File: config.mk
export PLATFORM = asap7
export DESIGN_NAME = cntr8_sched
export DESIGN_NICKNAME = d
export VERILOG_FILES = /design/src/rtl/cntr8_sched.sv
export SDC_FILE = /design/constraint.sdc
export NUM_CORES = 1
export LEC_CHECK = 0
export BUFFER_PORTS_ARGS = -buffer_cell BUFx2_ASAP7_75t_R
export CORE_UTILIZATION = 45
export CORNER = TC
export CTS_BUF_LIST = BUFx2_ASAP7_75t_R BUFx4_ASAP7_75t_R BUFx8_ASAP7_75t_R
export CTS_CLUSTER_DIAMETER = 5
export DETAILED_ROUTE_END_ITERATION = 10
export PLACE_DENSITY = 0.71
export SYNTH_ARGS = -nofsm -noshare
export SYNTH_HDL_FRONTEND = slang
export SYNTH_SLANG_ARGS = --single-unit
File: constraint.sdc
# times in ps, capacitances in fF
create_clock -name clk -period 680 [get_ports clk]
set_input_delay 204 -clock clk [delete_from_list [all_inputs] [get_ports clk]]
set_output_delay 204 -clock clk [all_outputs]
set_load 10 [all_outputs]
File: src/rtl/cntr8_sched.sv
// cntr8_sched: two-port round-robin controller that sequences a shared up/down load counter through count jobs
// Ports:
//   clk, reset_n              clock, asynchronous active-low reset
//   reqN/dirN/startN/tgtN     job request, direction (1=up), start and target value from requester N
//   gntN, doneN               one-cycle pulses: job N accepted / job N finished
//   ctr_load/ctr_inc/ctr_d_in counter controls; ctr_d_out is the counter's current value
//   busy, owner, steps        not idle, current/last granted requester, counting cycles of current/last job
//   o_state                   IDLE=0, LOAD=1, RUN=2, DONE=3
module cntr8_sched #(
  parameter int WIDTH = 8
) (
  input  logic             clk,
  input  logic             reset_n,
  input  logic             req0,
  input  logic             dir0,
  input  logic [WIDTH-1:0] start0,
  input  logic [WIDTH-1:0] tgt0,
  output logic             gnt0,
  output logic             done0,
  input  logic             req1,
  input  logic             dir1,
  input  logic [WIDTH-1:0] start1,
  input  logic [WIDTH-1:0] tgt1,
  output logic             gnt1,
  output logic             done1,
  output logic             ctr_load,
  output logic             ctr_inc,
  output logic [WIDTH-1:0] ctr_d_in,
  input  logic [WIDTH-1:0] ctr_d_out,
  output logic             busy,
  output logic             owner,
  output logic [WIDTH-1:0] steps,
  output logic [1:0]       o_state
);
  typedef enum logic [1:0] {IDLE, LOAD, RUN, DONE} state_t;
  state_t state, state_nx;
  logic [WIDTH-1:0] hold, j_start, j_tgt;
  logic j_dir, last, hit, counting, any_req, win, take;
  assign any_req = req0 | req1;
  // last holds the most recent winner; it resets to 1 so req0 wins the first tie
  assign win = (req0 & req1) ? ~last : req1;
  assign take = state == IDLE && any_req;
  assign hit = state == RUN && ctr_d_out == j_tgt;
  assign counting = state == RUN && !hit;
  assign busy = state != IDLE;
  assign o_state = state;
  always_ff @(posedge clk or negedge reset_n)
    if (!reset_n) state <= IDLE;
    else state <= state_nx;
  always_comb
    state_nx = state == IDLE ? (any_req ? LOAD : IDLE) :
               state == LOAD ? RUN :
               state == RUN  ? (hit ? DONE : RUN) : IDLE;
  // the counter only runs free while counting; every other cycle reloads a value to freeze it
  always_comb begin
    ctr_load = !counting;
    ctr_inc  = counting ? j_dir : 1'b1;
    ctr_d_in = state == IDLE ? hold : state == LOAD ? j_start : j_tgt;
  end
  always_ff @(posedge clk or negedge reset_n)
    if (!reset_n) begin
      hold    <= '0;
      j_start <= '0;
      j_tgt   <= '0;
      j_dir   <= 1'b1;
      owner   <= 1'b0;
      last    <= 1'b1;
      steps   <= '0;
      gnt0    <= 1'b0;
      gnt1    <= 1'b0;
      done0   <= 1'b0;
      done1   <= 1'b0;
    end else begin
      gnt0  <= take && !win;
      gnt1  <= take && win;
      done0 <= hit && !owner;
      done1 <= hit && owner;
      if (take) begin
        owner   <= win;
        last    <= win;
        steps   <= '0;
        j_dir   <= win ? dir1 : dir0;
        j_start <= win ? start1 : start0;
        j_tgt   <= win ? tgt1 : tgt0;
      end
      if (counting) steps <= steps + WIDTH'(1);
      if (state == DONE) hold <= j_tgt;
    end
endmodule

* Word level (Yosys, flattened, before mapping)
Cells that the tools add are included.
** Word-level totals
- Word-level logic and storage cells :: 48
- Input port bits :: 46
- Register bits after elaboration :: 41
- Output and inout bits :: 26
** Cells by class
- Reduce and logical (&&, ||, !) cells :: 14
- Add/subtract/negate cells :: 1
- Equal/unequal tests :: 4
- Multiplexer cells :: 14
- Bitwise gates (word level) :: 3
** Operators with widths (count)
- two-way mux 8 bit :: 6
- adder 8 x 1 -> 8 bit, second input constant :: 1
- == test 8 bit :: 1
- logical AND 1 bit :: 7
- two-way mux 2 bit :: 3
- two-way mux 1 bit :: 5
- == test 2 bit, second input constant :: 2
- logical NOT 1 bit :: 4
- nonzero test 2 bit :: 2
- == test 2 x 1 -> 1 bit, second input constant :: 1
- logical NOT 2 bit :: 1
- bitwise AND 1 bit :: 1
- inverter 1 bit :: 1
- OR 1 bit :: 1

* Longest topological paths before layout
- Depth in word-level cells :: 6
- Depth in mapped cells :: 7
- Gate-level depth less buffers :: 5

* Worst setup path after synthesis
Ideal clock, no wire load.
- Path kind :: input-to-output
- From :: in ctr_d_out[0]
- To :: out ctr_inc
- Stages :: 5
- Path buffers :: 1
- Data required time :: 476.0 ps
- Setup slack :: 86.4 ps
- Arrival :: 389.6 ps
- Cell sequence :: XOR2x1 > AND4x1 > AOI211x1 > BUFx6f > NAND2x1
** Between the ends
- Word-level cells in the longest chain between the ends :: 5
** RTL lines
- from (decl) :: RTL line 29 : input logic [WIDTH-1:0] ctr_d_out,
- == test 8 bit :: RTL line 43 : assign hit = state == RUN && ctr_d_out == j_tgt;
- logical AND 1 bit :: RTL line 43
- logical NOT 1 bit :: RTL line 44 : assign counting = state == RUN && !hit;
- logical AND 1 bit :: RTL line 44
- two-way mux 1 bit :: RTL line 57 : ctr_inc = counting ? j_dir : 1'b1;
- to (decl) :: RTL line 27 : output logic ctr_inc,
Every way passes these cells.

* Worst setup path after layout
Same ends and word-level chain as after synthesis.

==> reports/results.ini <==
[status]
outcome = finished clean

[setup_path]
critPathMaxStageDelay_ps = 41
critPathKind = in -> out
critPathLaunchType = primary input
required_time_of_the_worst_setup_path_ps = 476
worstReg2RegStart = o_state[0]$_DFF_PN0_
setup.worst_path.end_class = primary output
worst-endpoint-arrival_ps = 377
r2r_setup_slack_ps = 283
path_cells = BUFx2 -> XOR2x1 -> AND4x1 -> AOI211x1 -> NAND2x1 -> BUFx2
timing.critical_path.fanout_max = 3
crit_path_top_delay_cell = AND4x1_ASAP7_75t_R
worst-path-buf-inv = 2
critPathTopFamily = simple AND/OR/NAND/NOR gates
cp_common_cell = BUFx2_ASAP7_75t_R
worst_setup_path_startpoint = ctr_d_out[0]

[worst_hold_path]
min_path_type = reg -> reg
timing.hold.worst.start = owner$_DFFE_PN0P_

[sta]
fin_hold_ws_ps = 58.1
max-slew-margin-rel = 0.300
timing.final.max_slew_violations = 0
hold_viol = 0
finalWorstSetupSlack_ps = 99.0
max_freq_mhz = 1720
clock-skew-final_ps = 6.39
report.final.setup_viol = 0
final.min_clock_period_ps = 581
max_slew.worst_pin.slew_ps = 224
min_period_over_period = 0.854
fin_tns_setup_ps = 0
grt_setup_unrepaired = false

[final_layout]
final-seq-area_um2 = 15.5
final_area_um2 = 41.0
finalNonFillerCells = 387
multi_input_comb_area_um2 = 14.3
num-fill-cells = 425
finish.net_count = 370
area_grow_syn2layout_pct = 27.0
utilization = 0.582
layout-drive-gt1-share = 0.345
insertedDiodeCount = 0

[synthesis]
asyncSetResetFlopFracSynth = 1.00
synth.lib_cells_used.distinct = 28
synth-main-ff-cell = DFFASRHQNx1_ASAP7_75t_R
ys_top_cells_by_area = DFFASRHQNx1_ASAP7_75t_R 48%, AO221x1_ASAP7_75t_R 7.7%, NOR2x1_ASAP7_75t_R 7.0%
yosysMostFrequentCell = DFFASRHQNx1_ASAP7_75t_R
syn_area_um2 = 32.3
syn-mean-instance-area_um2 = 0.150
share_of_yosys_cell_area_claimed_by_the_top_area_cell_type = 0.481
synthesis.yosys.warnings = 1
postSynthCellCount = 216
synth_seq_area_share = 0.481
synth_largest_area_cell = DFFASRHQNx1_ASAP7_75t_R
synth_common_cells = 41 x DFFASRHQNx1_ASAP7_75t_R, 34 x INVx1_ASAP7_75t_R, 26 x NOR2x1_ASAP7_75t_R, 17 x AO221x1_ASAP7_75t_R
flop_and_latch_count_out_of_synthesis = 41

[routing]
detail_route.first_pass.iterations = 5
route.antenna.remaining_nets = 0
detail_route.vias_per_cell = 6.33
drt_wl_total_um = 670
drt-initial-drc-count = 73
num_vias = 2449
drcViolationCount = 0
route.detailed.wl_per_inst_um = 1.73

[place]
preCtsSetupSlack_ps = 98.3
placed_cell_area_um2 = 40.3
detailed_place_hpwl_um = 508
gpl_congestion = 0.537
portBuffers = 71
post-place-cells = 379

[power_and_ir_drop]
total_power_uw = 457
clock_power_share = 0.087
irDropWorstVdd_v = 0.00224
cellLeakagePower_nw = 24.8
power.net_switching_uw = 231
sw_frac_of_total = 0.505
pwr-share-seq = 0.333
share_comb_of_total_power = 0.580
internal_pwr_total_uw = 226
power_per_standard_cell_area_nw_per_um2 = 11100

[grt]
grt_pass1_vias = 2488
grt_start_max_net_pins = 42
global_route_wire_length_before_repair_um = 1070
grt.total_usage = 0.0762
globalRouteOverflowTotal = 0

[floorplan]
floorplan.rows = 31
num_io_pins = 72
core_area_um2 = 70.5
die-height_um = 10.5
fp.dieArea_um2 = 110
die-width_um = 10.5
initial_utilization = 0.458

[clock_network]
clock_tree.root_cell = BUFx2_ASAP7_75t_R
cts-root-to-sink-buffers = 2
post_cts_setup_buffer_count = 0
ctsHoldBuffers = 0
post_cts.resized_instances = 0
worst_setup_hold_path_clk_slew_ps = 38
cts.sinks = 41
tritoncts_clock_tree = done
cts_buf_count = 5
level_count_of_the_clock_h_tree = 2
insertion_delay_ps = 55

[run]
maxCapViolations = 0

[area by class of cell]
cell class,instances,share of cell area
Clock buffer,7,0.0174
Clock inverter,1,0.00142
Inverter,34,0.0362
Multi-Input combinational cell,128,0.348
Sequential cell,41,0.379
Tap cell,62,0.0441
Tie cell,41,0.0437
Timing Repair Buffer,73,0.130
[logic make-up after synthesis]
family / after synthesis / synth area share
AOI/OAI and AO/OA: 70 / 0.268
and+or+nand+nor: 53 / 0.148
buffers and inverters: 46 / 0.0754
DFF: 41 / 0.481
xor gates and xnor gates: 5 / 0.0266
other: 1 / 0.00135
[sequential cells by signal, indices dropped and copies added, names as in the netlist, 2 cells and up]
name / count
hold: 8
j_start: 8
j_tgt: 8
steps: 8
o_state: 2
[power groups by stage]
stage	sequential, mW	clock (mW)	combinational, mW
6_report	0.152	0.0398	0.265
5_1_grt	0.155	0.0424	0.276
4_1_cts	0.152	0.0402	0.267
3_5_place_dp	0.155	0	0.266
3_3_place_gp	0.155	0	0.264
2_1_floorplan	0.138	0	0.237
[worst paths after layout]
| check | end | depth (start not counted) |
|---|---|---|
| max | ctr_inc | 6 |
| min | owner$_DFFE_PN0P_ | 1 |
| max reg2reg | steps[5]$_DFFE_PN0P_ | 3 |
| min reg2reg | owner$_DFFE_PN0P_ | 1 |
| max in group asynchronous | j_dir$_DFFE_PN1P_ | 1 |
| min in group asynchronous | done0$_DFF_PN0_ | 1 |
[worst reg2reg max path: cells and delay by family (launching register included)]
| family | cells | stage delay, ps |
|---|---|---|
| and+or+nand+nor | 1 | 49 |
| AOI/OAI and AO/OA | 2 | 184 |
| DFF | 1 | 146 |
[routing by layer]
metal,up-vias,track usage,routed length (um)
M5,0,0.0317,39
M3,149,0.161,335
M7,-,0,0
M4,45,0.0272,61
M2,1337,0.152,234
M1,918,-,-
M6,0,0,0
[layout by cell type, fill, tap and decap left out]
master	count
BUFx2_ASAP7_75t_R	76
DFFASRHQNx1_ASAP7_75t_R	41
TIEHIx1_ASAP7_75t_R	41
INVx1_ASAP7_75t_R	34
NOR2x1_ASAP7_75t_R	26
AO221x1_ASAP7_75t_R	17
AO21x1_ASAP7_75t_R	11
NAND2x1_ASAP7_75t_R	10
OA211x2_ASAP7_75t_R	9
OA21x2_ASAP7_75t_R	9
AOI21x1_ASAP7_75t_R	9
AND3x1_ASAP7_75t_R	8
AO221x2_ASAP7_75t_R	5
XOR2x1_ASAP7_75t_R	4
AND2x2_ASAP7_75t_R	3
AOI22x1_ASAP7_75t_R	2
OA22x2_ASAP7_75t_R	2
AND4x1_ASAP7_75t_R	2
AOI211x1_ASAP7_75t_R	2
OAI21x1_ASAP7_75t_R	2
BUFx8_ASAP7_75t_R	2
BUFx3_ASAP7_75t_R	2
XOR2x2_ASAP7_75t_R	1
OR4x1_ASAP7_75t_R	1
OR3x1_ASAP7_75t_R	1
AND5x1_ASAP7_75t_R	1
AO32x1_ASAP7_75t_R	1
AND2x4_ASAP7_75t_R	1
AO21x2_ASAP7_75t_R	1
INVx2_ASAP7_75t_R	1
(Power assumes the default switching activity.)
